**config.mk**
```make
export PLATFORM = ihp-sg13g2
export DESIGN_NAME = zld_xc
export DESIGN_NICKNAME = d
export VERILOG_FILES = /design/src/rtl/zld_xc_pkg.sv /design/src/rtl/zld_xc_fsm.sv /design/src/rtl/zld_xc.sv
export SDC_FILE = /design/constraint.sdc
export NUM_CORES = 1
export LEC_CHECK = 0
export BUFFER_PORTS_ARGS = -buffer_cell sg13g2_buf_2
export CAP_MARGIN = 20
export CORE_MARGIN = 24
export CORE_UTILIZATION = 30
export CTS_CLUSTER_SIZE = 7
export DETAILED_ROUTE_END_ITERATION = 8
export SLEW_MARGIN = 10
export SYNTH_ARGS = -nofsm -noshare
export SYNTH_HDL_FRONTEND = slang
export SYNTH_SLANG_ARGS = --single-unit
```
**constraint.sdc**
```tcl
create_clock -name clock -period 1.8 [get_ports clock]
set_clock_uncertainty 0.15 [all_clocks]
set_input_delay 0.18 -clock clock [delete_from_list [all_inputs] [get_ports clock]]
set_output_delay 0.18 -clock clock [all_outputs]
set_load 0.05 [all_outputs]
```
**src/rtl/zld_xc_pkg.sv**
```systemverilog
// Shared definitions for the zero run-length codec (encoder and decoder sides).
// Holds the default widths and the decoder FSM state encoding.
package zld_xc_pkg;

  localparam int ZLE_W  = 16;
  localparam int ZLE_CW = 4;
  localparam int ZLE_TAG = ZLE_W;

  typedef enum logic {
    ZLD_READ  = 1'b0,
    ZLD_ZEROS = 1'b1
  } zld_state_e;

endpackage

```
**src/rtl/zld_xc_fsm.sv**
```systemverilog
// Decoder control: tracks whether a zero run is being expanded, counts the
// zeros still owed, and generates the input busy and output load strobes.
module zld_xc_fsm
  import zld_xc_pkg::*;
#(
  parameter int CW = ZLE_CW
) (
  input  logic          clock,
  input  logic          reset,
  input  logic          i_v,
  input  logic          tag,
  input  logic [CW-1:0] cnt,
  input  logic          slot_free,
  output logic          i_b,
  output logic          load_lit,
  output logic          load_zero,
  output logic          state_
);

  zld_state_e    state_q, state_d;
  logic [CW-1:0] rem_q, rem_d;
  logic          accept;

  always_ff @(posedge clock) begin
    if (reset) begin
      state_q <= ZLD_READ;
      rem_q   <= '0;
    end else begin
      state_q <= state_d;
      rem_q   <= rem_d;
    end
  end

  always_comb begin
    i_b       = reset || (state_q != ZLD_READ) || !slot_free;
    accept    = i_v && !i_b;
    state_d   = state_q;
    rem_d     = rem_q;
    load_lit  = 1'b0;
    load_zero = 1'b0;
    case (state_q)
      ZLD_READ: begin
        if (accept) begin
          if (!tag) begin
            load_lit = 1'b1;
          end else begin
            // The first zero goes out now; cnt more are still owed.
            load_zero = 1'b1;
            rem_d     = cnt;
            if (cnt != '0) state_d = ZLD_ZEROS;
          end
        end
      end
      ZLD_ZEROS: begin
        if (slot_free) begin
          load_zero = 1'b1;
          rem_d     = rem_q - CW'(1);
          if (rem_q == CW'(1)) state_d = ZLD_READ;
        end
      end
      default: state_d = ZLD_READ;
    endcase
  end

  assign state_ = state_q;

endmodule

```
**src/rtl/zld_xc.sv**
```systemverilog
// Zero run-length decoder: literals pass through, run tokens expand into
// cnt+1 zero words. Owns the registered output word and the malformed-token flag.
module zld_xc
  import zld_xc_pkg::*;
#(
  parameter int W  = ZLE_W,
  parameter int CW = ZLE_CW
) (
  input  logic         clock,
  input  logic         reset,
  input  logic         i_v,
  output logic         i_b,
  input  logic [W:0]   i_d,
  output logic         o_v,
  input  logic         o_b,
  output logic [W-1:0] o_d,
  output logic         err,
  output logic         state_
);

  // Stream handshake on both sides: a word moves on an edge where v=1 and b=0;
  // the producer holds v and data steady until that edge.
  logic slot_free;
  logic accept;
  logic malformed;
  logic load_lit;
  logic load_zero;

  assign slot_free = !o_v || !o_b;
  assign accept    = i_v && !i_b;
  assign malformed = i_d[W] && (i_d[W-1:CW] != '0);

  zld_xc_fsm #(.CW(CW)) u_fsm (
    .clock     (clock),
    .reset     (reset),
    .i_v       (i_v),
    .tag       (i_d[W]),
    .cnt       (i_d[CW-1:0]),
    .slot_free (slot_free),
    .i_b       (i_b),
    .load_lit  (load_lit),
    .load_zero (load_zero),
    .state_    (state_)
  );

  always_ff @(posedge clock) begin
    if (reset) begin
      o_v <= 1'b0;
      o_d <= '0;
      err <= 1'b0;
    end else begin
      err <= accept && malformed;
      if (load_lit) begin
        o_v <= 1'b1;
        o_d <= i_d[W-1:0];
      end else if (load_zero) begin
        o_v <= 1'b1;
        o_d <= '0;
      end else if (slot_free) begin
        o_v <= 1'b0;
      end
    end
  end

endmodule

```
Word-level counts from Yosys, hierarchy flattened
Index checks and enable logic that the tools add are counted.
- register bits after elaboration: 23
- input bits: 21
- output and inout port bits: 20
- logic and storage cells: 48
- $add $sub $neg: 1
- eq/ne operators: 4
- mux-type cells: 22
- bitwise operators: 1
- reductions and logical operators: 15
- operator list (operator ; count):
    $mux W16 ; 2
    $mux W1 ; 14
    $mux W4 ; 3
    $reduce_bool A12 Y1 ; 1
    $pmux W4 S2 ; 1
    $eq A4 B1 Y1 const B ; 1
    $logic_not A1 Y1 ; 4
    $ne A2 B1 Y1 const B ; 2
    $pmux W1 S2 ; 2
    $reduce_bool A4 Y1 ; 1
    $sub A4 B1 Y4 const B ; 1
    $logic_and A1 B1 Y1 ; 3
    $logic_or A1 B1 Y1 ; 3
    $reduce_and A3 Y1 ; 1
    $reduce_bool A3 Y1 ; 1
    $ne A2 B2 Y1 const B ; 1
    $reduce_bool A2 Y1 ; 1
    $not A1 Y1 ; 1

Depth between registers and ports, before layout
Gate-level depths: netlist of run 1.
- depth after elaboration: 10
- gate-level depth with buffers: 7
- mapped depth without buffers: 4

By module
From an unflattened synthesis of run 1, not the netlist that was laid out.
- cell total of the unflattened synthesis: 141
- area total of the unflattened synthesis: 2237.1 um^2
- by module, submodules not included (module ; times used ; cells an instance ; area each (um^2) ; sequential area each (um^2)):
    zld_xc ; 1 ; 100 ; 1645.7 ; 881.8
    zld_xc_fsm ; 1 ; 41 ; 591.5 ; 244.9

Worst setup path after synthesis of run 1
No wires, ideal clock.
- path type: reg-to-reg
- from: register u_fsm.state_q, in the netlist u_fsm.state_
- to: register o_d[0]
- setup time: 124 ps
- arrival time: 973 ps
- data required time: 1526 ps
- path slack: 554 ps
- stages on the path, launching flop included: 6
- buffers on the path: 2
- period minus slack after synthesis: 1246 ps
- cell sequence: dfrbpq_1 -> buf_8 -> nor4_2 -> buf_8 -> a22oi_1 -> nor2_1
- longest elaborated chain between the ends: 7
- elaborated cells on any way between the ends: 11
- those cells by class: 5 x mux; 1 x bitwise; 5 x reduce/logical
- ends and longest elaborated chain (item ; RTL line ; RTL):
    from (decl) ; zld_xc_fsm.sv:20 ; zld_state_e state_q, state_d;
    from (signal assigned) ; zld_xc_fsm.sv:29 ; state_q <= state_d;
    $logic_or A1 B1 Y1 (2 in series) ; zld_xc_fsm.sv:35 ; i_b = reset || (state_q != ZLD_READ) || !slot_free;
    $logic_not A1 Y1 ; zld_xc_fsm.sv:36 ; accept = i_v && !i_b;
    $logic_and A1 B1 Y1 ; zld_xc_fsm.sv:36 ;
    $mux W1 ; zld_xc_fsm.sv:43 ; if (accept) begin
    $pmux W1 S2 / $mux W1 (equally long branches) ; zld_xc_fsm.sv:41 ; case (state_q)
    $reduce_bool A2 Y1 (no source line) / $mux W16 (equally long branches) ; n/a ;
    to (signal assigned) ; zld_xc.sv:55 ; o_d <= i_d[W-1:0];
    to (decl) ; zld_xc.sv:16 ; output logic [W-1:0] o_d,
Several ways; a longest one is shown, not always the timed one.
A chain may end at the register's enable or synchronous reset.

Worst setup path in the final report of run 1
- from: input port reset
- to: output port i_b
- longest elaborated chain between the ends: 2
- ends and longest elaborated chain (item ; RTL line ; RTL):
    from (decl) ; zld_xc.sv:10 ; input logic reset,
    $logic_or A1 B1 Y1 (2 in series) ; zld_xc_fsm.sv:35 ;
    to (decl) ; zld_xc.sv:12 ; output logic i_b,
Every way passes these cells.

==> summary.txt, run 1 <==
Cells and area
  – Area grow syn2layout: 29.0%
  – Multi-input logic area: 740 um^2
  – Share of post-route cells with drive strength above 1: 26.3%
  – N_diodes: 0
  – Register area: 1130 um^2
  – Commonest non-fill, non-tap cell in the layout: buf_2
  – Filler Cell Count: 407
  – Most frequent cells in the layout: buf_2 (40), dfrbpq_1 (23), tiehi (23), nor2_1 (21), a22oi_1 (16)
  – Fin nets: 201

Hold path
  – Hold depth: 2
  – Hold_sp: i_d[16]
  – Worst hold endpoint: err
  – Worst min path class: in2reg

Yosys
  – #FFs+latches synth: 23
  – Yosys warns: 1
  – Post-synth cell types: 25
  – Post-synth top area cell: dfrbpq_1
  – Area of the mapped netlist: 1990 um^2
  – Synth top area share: 56.7%
  – Avg Cell Area, Syn: 18.2 um^2
  – Synth Instances: 109
  – Top cells by area, synth: dfrbpq_1 (57%), a22oi_1 (8.7%), nor2_1 (7.7%), a21oi_1 (3.2%), buf_8 (2.4%)
  – Sequential area share after synthesis: 56.7%

Run
  – # Max-Cap Violations: 0

Global routing
  – Largest net degree at the start of global routing: 9
  – GRT Overall Usage: 3.71%
  – Global route overflow: 0
  – Initial antenna violation count: 0
  – Vias in the first global route: 1,033
  – First-pass GRT wire length: 6650 um

Clock network
  – CTS tree: done
  – CTS Root Cell: buf_4
  – Cts bufs inserted: 5
  – Clock Latency Late Sink: 0.19 ns
  – Htree depth: 2
  – Clock tree buffer depth: 2
  – Worst-path clk slew: 0.05 ns
  – PostCTS Resize Cnt: 0
  – Clk sinks: 23

Worst setup path
  – Worst-path cell chain: dlygate4sd3_1 > buf_2 > buf_1 > nor3_1 > inv_1 > buf_2
  – Slowest CP cell: dlygate4sd3_1
  – Setup CP Type: in2out
  – Arr. time, crit path: 1.23 ns
  – Crit-path max cell delay: 0.36 ns
  – WP data required: 1.47 ns
  – R2R Setup Slk: 0.51 ns
  – Setup crit end kind: output pin
  – CP dominant cell by count: buf_2
  – CP Launch Type: primary input
  – CP Max Fanout: 8
  – Worst reg-to-reg path cell count: 5
  – End of the worst register-to-register path: u_fsm.rem_q[0]
  – FF-to-FF Start: u_fsm.state_

Place
  – Gp weighted congestion: 0.500
  – Pre-CTS WS: 0.514 ns
  – Detailed placement HPWL: 3750 um
  – IO Port Bufs: 40

Drt
  – Total routed wirelength: 4400 um
  – Via count: 996
  – Highest metal used: Metal4
  – WL Metal3: 2220 um
  – Post-DRT Antenna Nets: 0
  – Metal2 WL: 2090 um
  – WL Metal4: 86 um
  – DRC errors left: 0
  – DRT Pass-1 Iters: 4
  – Vias/cell: 5.56
  – DR WL/cell: 24.6 um
  – Starting DRT DRC Count: 29

Floorplanning
  – Die width: 129 um
  – Tap cells: 0
  – Starting Density: 32.4%
  – Die ar.: 16,700 um^2
  – Ports: 41
  – Rows: 20
  – CORE AREA: 6130 um^2
  – Die Height: 129 um

Timing
  – Max_slew headroom: 91.6%
  – Unrepaired setup endpoints after global routing: false
  – # setup viols final: 0
  – Fin crit period: 1.56 ns
  – Slew @ Worst Pin: 0.209 ns
  – Final WS setup: 0.245 ns
  – Setup TNS: 0 ns
  – Final period util: 86.4%
  – Final Hold Viols: 0
  – Achievable Freq: 643 MHz
  – Max-fanout violation count: 0
  – Slew Viols, Final: 0

Pwr
  – Pwr dens: 410 nW/um^2
  – Leak pwr: 0.229 uW
  – Peak supply drop: 4880 uV

Outcome
  – Status: finished, final reports clean
cells in the mapped netlist:
cell	instances
o21ai_1	5
a221oi_1	1
a22oi_1	16
mux2_1	2
buf_8	2
nand2_1	4
or4_1	1
a21oi_1	7
nand3b_1	2
and2_2	1
nor2_1	21
and4_1	1
buf_1	3
nor4_2	1
nand4_1	1
nand3_1	1
dfrbpq_1	23
tiehi	1
nor3_1	2
nor2b_1	1
inv_1	3
nand2b_1	1
nor4_1	4
a21o_1	3
buf_4	2
area by class of cell:
class,instances,share of cell area [%]
inverter,3,0.636
clock buffer,5,2.83
tie,23,6.51
multi-input combinational,75,28.9
timing repair buffer,49,17.0
sequential,23,43.9
clock inverter,1,0.212
worst max-delay path by stage:
stage                      start  endpoint  slack [ns]  depth (start not counted)
floorplan           u_fsm.state_    o_d[0]        0.55                          5
global placement           reset   o_d[10]        0.54                          6
detailed placement         reset    o_d[5]        0.51                          6
CTS                        reset       i_b        0.26                          6
global route               reset       i_b        0.19                          6
finish                     reset       i_b        0.24                          6
power by group:
group	internal (uW)	switching, uW	total, uW
clock network	104	110	214
registers	713	7.22	720
logic	40.9	76.9	118
metal layers:
layer   global-route usage, %  vias up
Metal1                      -      534
Metal2                   8.46      434
Metal3                   6.58       28
Metal4                      0        0
Metal5                      0        -
logic make-up after synthesis:
group | after synthesis | share of synthesized area, %
AO/OA/AOI/OAI | 32 | 16.9
buffers and inverters | 10 | 5.75
flip-flops | 23 | 56.7
multiplexers | 2 | 1.83
other | 1 | 0.365
AND/OR/NAND/NOR | 41 | 18.5
repair_timing:
item / CTS / global route
hold buffers: 1 / 0
setup buffers: 0 / 0
endpoints found under the hold margin: 2 / 0
metrics by stage:
step                      instances  hold slack, ns  total power, uW  util (%)  cell area (um^2)
after floorplan                 131           0.124              806         -              2150
after global placement          172           0.144              843      40.3              2470
after detailed placement        172           0.148              845      40.3              2470
after CTS                       179          0.0139             1060      41.8              2570
after global routing            179          0.0102             1090      41.8              2570
final                           179          0.0207             1050      41.8              2570
worst max-delay path: cells and delay by family:
kind                   cells  cell delay (ns)
buffers and inverters      5             0.82
AND/OR/NAND/NOR            1             0.22
registers in the layout, indices dropped and copies added, names as in the netlist:
| signal | count |
|---|---|
| err | 1 |
| o_d | 16 |
| o_v | 1 |
| u_fsm.state_ | 1 |
| u_fsm.rem_q | 4 |
Power figures use the tool's default switching activity.
==> run 2, diff against run 1 <==
--- a/config.mk
+++ b/config.mk
@@ -11,6 +11,7 @@
 export CORE_UTILIZATION = 30
 export CTS_CLUSTER_SIZE = 7
 export DETAILED_ROUTE_END_ITERATION = 8
+export RECOVER_POWER = 50
 export SLEW_MARGIN = 10
 export SYNTH_ARGS = -nofsm -noshare
 export SYNTH_HDL_FRONTEND = slang
==> run 2 against run 1 <==
Against the previous run:
- via count is the same
- global-route usage unchanged
- routed wire length decreased by 0.41%
- first-iteration DRC count grew 10%
- maximum frequency decreased by 1.9%
- setup slack got worse by 0.030 ns
- combinational power about the same
- worst hold slack better by 0.0010 ns
- sequential cell count unchanged
- power is 0.31% lower
- die area did not move
- final area is 1.4% lower
- largest cell class unchanged
==> summary.txt, run 2 (synthesized netlist as in run 1, its figures left out) <==
Timing
  – Achievable Freq: 631 MHz
  – Fin crit period: 1.59 ns
  – Slew @ Worst Pin: 0.230 ns
  – Final Hold Viols: 0
  – Unrepaired setup endpoints after global routing: false
  – Max-fanout violation count: 0
  – Final period util: 88.1%
  – # setup viols final: 0
  – Max_slew headroom: 90.8%
  – Setup TNS: 0 ns
  – Slew Viols, Final: 0

Hold path
  – Hold depth: 2
  – Worst hold endpoint: err
  – Hold_sp: i_d[16]
  – Worst min path class: in2reg

Floorplanning
  – Tap cells: 0
  – Ports: 41
  – Starting Density: 32.4%
  – Rows: 20
  – Die Height: 129 um
  – Die ar.: 16,700 um^2
  – CORE AREA: 6130 um^2
  – Die width: 129 um

Drt
  – WL Metal3: 2220 um
  – Metal2 WL: 2090 um
  – DR WL/cell: 24.5 um
  – WL Metal4: 76 um
  – Via count: 996
  – DRT Pass-1 Iters: 4
  – Total routed wirelength: 4380 um
  – Vias/cell: 5.56
  – Starting DRT DRC Count: 32
  – Post-DRT Antenna Nets: 0
  – DRC errors left: 0

Clock network
  – Cts bufs inserted: 5
  – Hold Buf Count CTS: 1
  – Clock tree buffer depth: 2
  – Clock Latency Late Sink: 0.19 ns
  – PostCTS Resize Cnt: 0
  – Htree depth: 2
  – # Post-CTS Setup Buffers: 0
  – Worst-path clk slew: 0.05 ns
  – CTS Root Cell: buf_4
  – CTS tree: done
  – Clk sinks: 23

Cells and area
  – Most frequent cells in the layout: buf_1 (28), dfrbpq_1 (23), tiehi (23), nor2_1 (21), buf_2 (20)
  – Cell area after layout: 2530 um^2
  – Largest registers: o_d (16), u_fsm.rem_q (4)
  – Share of post-route cells with drive strength above 1: 15.1%
  – Final std cells w/o fill: 179
  – Max reg flops: 16
  – Commonest non-fill, non-tap cell in the layout: buf_1
  – Filler Cell Count: 414
  – N_diodes: 0
  – Largest Register: o_d
  – Fin nets: 201
  – Area grow syn2layout: 27.2%

Worst setup path
  – End of the worst register-to-register path: u_fsm.rem_q[0]
  – Setup crit end kind: output pin
  – R2R Setup Slk: 0.52 ns
  – WP data required: 1.47 ns
  – CP Launch Type: primary input
  – Worst path buffer plus inverter count: 5
  – FF-to-FF Start: u_fsm.state_
  – Arr. time, crit path: 1.26 ns
  – CP dominant cell by count: buf_1
  – Cell family with most CP delay: buffers and inverters
  – Worst-path cell chain: dlygate4sd3_1 > buf_1 > buf_1 > nor3_1 > inv_1 > buf_2
  – Crit-path max cell delay: 0.36 ns
  – Setup CP Type: in2out
  – Worst Setup SP: reset
  – Slowest CP cell: dlygate4sd3_1
  – CP Max Fanout: 8
  – Worst reg-to-reg path cell count: 5

Place
  – Gp weighted congestion: 0.500
  – Detailed placement HPWL: 3750 um
  – Placed Instance Area: 2470 um^2
  – IO Port Bufs: 40
  – Inst Count DP: 172

Pwr
  – Leak pwr: 0.229 uW
  – Total Power: 1050 uW
  – Pwr dens: 415 nW/um^2
  – Peak supply drop: 5330 uV

Run
  – # Max-Cap Violations: 0

Outcome
  – Status: finished, final reports clean

Global routing
  – Vias in the first global route: 1,033
  – First-pass GRT wire length: 6650 um
  – Initial antenna violation count: 0
  – Largest net degree at the start of global routing: 9
  – Global route overflow: 0
  – GRT Overall Usage: 3.71%
==> run 2: cell count changes in the layout (fill, tap and decap cells not counted) <==
cell,change
buf_2,-20
buf_1,+20
==> run 2: area by class of cell <==
| type | instances | area (um^2) | share of cell area [%] |
|---|---|---|---|
| multi-input combinational | 75 | 740 | 29.3 |
| tie | 23 | 167 | 6.60 |
| clock buffer | 5 | 72.6 | 2.87 |
| inverter | 3 | 16.3 | 0.646 |
| clock inverter | 1 | 5.44 | 0.215 |
| sequential | 23 | 1130 | 44.5 |
| timing repair buffer | 49 | 401 | 15.9 |
==> run 2: through the flow <==
step	hold WS (ns)	utilization, %	setup WS, ns
floorplan	0.124	-	0.554
global placement	0.144	40.3	0.543
detailed placement	0.148	40.3	0.514
CTS	0.0139	41.8	0.260
global route	0.0102	41.2	0.148
finish	0.0217	41.2	0.214
==> run 2: worst max-delay path by stage <==
| stage | end | slack, ns | depth (start not counted) |
|---|---|---|---|
| global placement | o_d[10] | 0.54 | 6 |
| CTS | i_b | 0.26 | 6 |
| floorplan | o_d[0] | 0.55 | 5 |
| finish | i_b | 0.21 | 6 |
| detailed placement | o_d[5] | 0.51 | 6 |
| global route | i_b | 0.15 | 6 |
==> run 2: routing by layer <==
metal   global-route usage [%]  part of all wire (%)  vias to the layer above
Metal1                       -                     -                      534
Metal2                    8.46                    48                      436
Metal3                    6.58                    51                       26
Metal4                       0                   1.7                        0
Metal5                       0                     0                        -
==> run 2: worst reg2reg max path: stages, from the launching register on <==
cell	delay, ns
dfrbpq_1	0.20
buf_1	0.18
inv_1	0.18
a21oi_1	0.18
o21ai_1	0.08
a221oi_1	0.16
==> run 2: power by group <==
| part | switching, uW | internal (uW) |
|---|---|---|
| registers | 7.06 | 713 |
| logic | 76.7 | 37.8 |
| clock network | 110 | 104 |
| total | 194 | 855 |
==> run 3, diff against run 2 <==
--- a/config.mk
+++ b/config.mk
@@ -12,7 +12,7 @@
 export CTS_CLUSTER_SIZE = 7
 export DETAILED_ROUTE_END_ITERATION = 8
 export RECOVER_POWER = 50
-export SLEW_MARGIN = 10
+export SLEW_MARGIN = 20
 export SYNTH_ARGS = -nofsm -noshare
 export SYNTH_HDL_FRONTEND = slang
 export SYNTH_SLANG_ARGS = --single-unit
==> constraint.sdc (replaced) <==
create_clock -name clock -period 1.8 [get_ports clock]
set_clock_uncertainty 0.15 [all_clocks]
set_input_delay 0.09 -clock clock [delete_from_list [all_inputs] [get_ports clock]]
set_output_delay 0.09 -clock clock [all_outputs]
set_load 0.05 [all_outputs]
==> run 3 against run 2 <==
Against the previous run:
- cell count rose by 11%
- combinational power rose by 23%
- critical endpoint is now o_d[15]
- critical path type is now in2reg
- register-to-register slack got worse by 0.20 ns
- global-route usage rose by 0.39 points
==> summary.txt, run 3 (synthesized netlist as in run 1, its figures left out) <==
Outcome
  – Status: finished, final reports clean

Clock network
  – Worst-path clk slew: 0.04 ns
  – Htree depth: 2
  – CTS Root Cell: buf_4
  – Clk sinks: 23
  – Clock tree buffer depth: 2
  – Clock Latency Late Sink: 0.19 ns
  – Cts bufs inserted: 5
  – CTS tree: done
  – PostCTS Resize Cnt: 0

Worst setup path
  – Setup CP Type: in2reg
  – Setup crit end kind: flip-flop
  – Arr. time, crit path: 1.56 ns
  – Worst reg-to-reg path cell count: 6
  – Worst path buffer plus inverter count: 4
  – Cell family with most CP delay: buffers and inverters
  – Crit-path max cell delay: 0.36 ns
  – Worst-path cell chain: dlygate4sd3_1 > buf_2 > nor2b_1 > o21ai_1 > buf_1 > a22oi_1 > nor2_1 > dlygate4sd3_1
  – CP Launch Type: primary input
  – CP Max Fanout: 6
  – WP data required: 1.73 ns
  – CP dominant cell by count: dlygate4sd3_1
  – Cell count along the critical path: 8
  – Slowest CP cell: dlygate4sd3_1

Timing
  – Max_slew headroom: 88.0%
  – Setup TNS: 0 ns
  – Max-fanout violation count: 0
  – # setup viols final: 0
  – Final Hold Viols: 0
  – Slew Viols, Final: 0
  – Slew @ Worst Pin: 0.302 ns
  – Fin crit period: 1.64 ns
  – Unrepaired setup endpoints after global routing: false
  – Final period util: 90.8%
  – Achievable Freq: 612 MHz

Drt
  – Total routed wirelength: 4850 um
  – Via count: 1,059
  – DRC errors left: 0
  – Vias/cell: 5.32
  – Post-DRT Antenna Nets: 0
  – Starting DRT DRC Count: 67
  – DR WL/cell: 24.4 um
  – DRT Pass-1 Iters: 2

Floorplanning
  – Ports: 41
  – Die Height: 129 um
  – Tap cells: 0
  – Die width: 129 um
  – Rows: 20
  – CORE AREA: 6130 um^2
  – Starting Density: 32.4%
  – Die ar.: 16,700 um^2

Place
  – Detailed placement HPWL: 3920 um
  – Gp weighted congestion: 0.498
  – IO Port Bufs: 40

Cells and area
  – Final Util: 46.6%
  – Most frequent cells in the layout: buf_1 (27), dfrbpq_1 (23), tiehi (23)
  – Commonest non-fill, non-tap cell in the layout: buf_1
  – Fin nets: 221
  – N_diodes: 0
  – Share of post-route cells with drive strength above 1: 14.1%
  – Area grow syn2layout: 43.7%
  – Largest Register: o_d
  – Max reg flops: 16
  – Largest registers: o_d (16), u_fsm.rem_q (4)

Global routing
  – First-pass GRT wire length: 7340 um
  – GRT Overall Usage: 4.10%
  – Initial antenna violation count: 0
  – Global route overflow: 0
  – Largest net degree at the start of global routing: 9
  – Vias in the first global route: 1,116

Pwr
  – Peak supply drop: 2800 uV
  – Pwr dens: 376 nW/um^2
  – Leak pwr: 0.218 uW

Hold path
  – Worst min path class: reg2reg
  – Hold depth: 2

Run
  – # Max-Cap Violations: 0
run 3: where the power goes:
part / total, uW / switching, uW / internal (uW)
Sequential: 721 / 7.63 / 713
Combinational: 142 / 81.1 / 60.4
Clock: 211 / 107 / 104
run 3: final timing paths:
kind	start	to	slack, ns
setup / recovery	i_v	o_d[15]	0.16
hold / removal	o_d[10]	o_d[10]	0.16
setup reg to reg	o_v	o_d[15]	0.32
hold reg to reg	o_d[10]	o_d[10]	0.16
run 3: per-stage QoR:
stage	total power, uW	cell area (um^2)	std cells	setup slack [ns]	hold slack (ns)
2_1_floorplan	806	2150	131	0.554	0.0338
5_1_grt	1110	2860	199	0.0393	0.183
4_1_cts	1080	2890	199	0.149	0.160
3_5_place_dp	847	2470	172	0.540	0.130
6_report	1070	2860	199	0.165	0.160
3_3_place_gp	843	2470	172	0.567	0.130
run 3: what timing repair did:
| item | in CTS | in global routing |
|---|---|---|
| setup buffers | 0 | 0 |
| hold buffers | 21 | 0 |
| endpoints found under the hold margin | 19 | 0 |
run 3: worst register-to-register path: stages, from the launching register on:
cell and delay [ns]:
dfrbpq_1 0.19, and2_2 0.11, nor4_2 0.23, buf_1 0.18
a22oi_1 0.09, nor2_1 0.05, dlygate4sd3_1 0.36
run 3: area by class of cell:
cell class	instances	area [um^2]
multi-input cells	75	740
inverters	3	16.3
repair buffers	69	729
flip-flops and latches	23	1130
tie cells	23	167
clock buffers	5	72.6
fillers	379	3270
clock inverters	1	5.44
run 3: layer usage:
| metal | routed length [um] | track usage (%) | share of wire [%] | vias up |
|---|---|---|---|---|
| Metal1 | - | - | - | 569 |
| Metal2 | 2580 | 10.1 | 53 | 480 |
| Metal3 | 2250 | 6.72 | 46 | 10 |
| Metal4 | 16 | 0 | 0.33 | 0 |
| Metal5 | 0 | 0 | 0 | - |
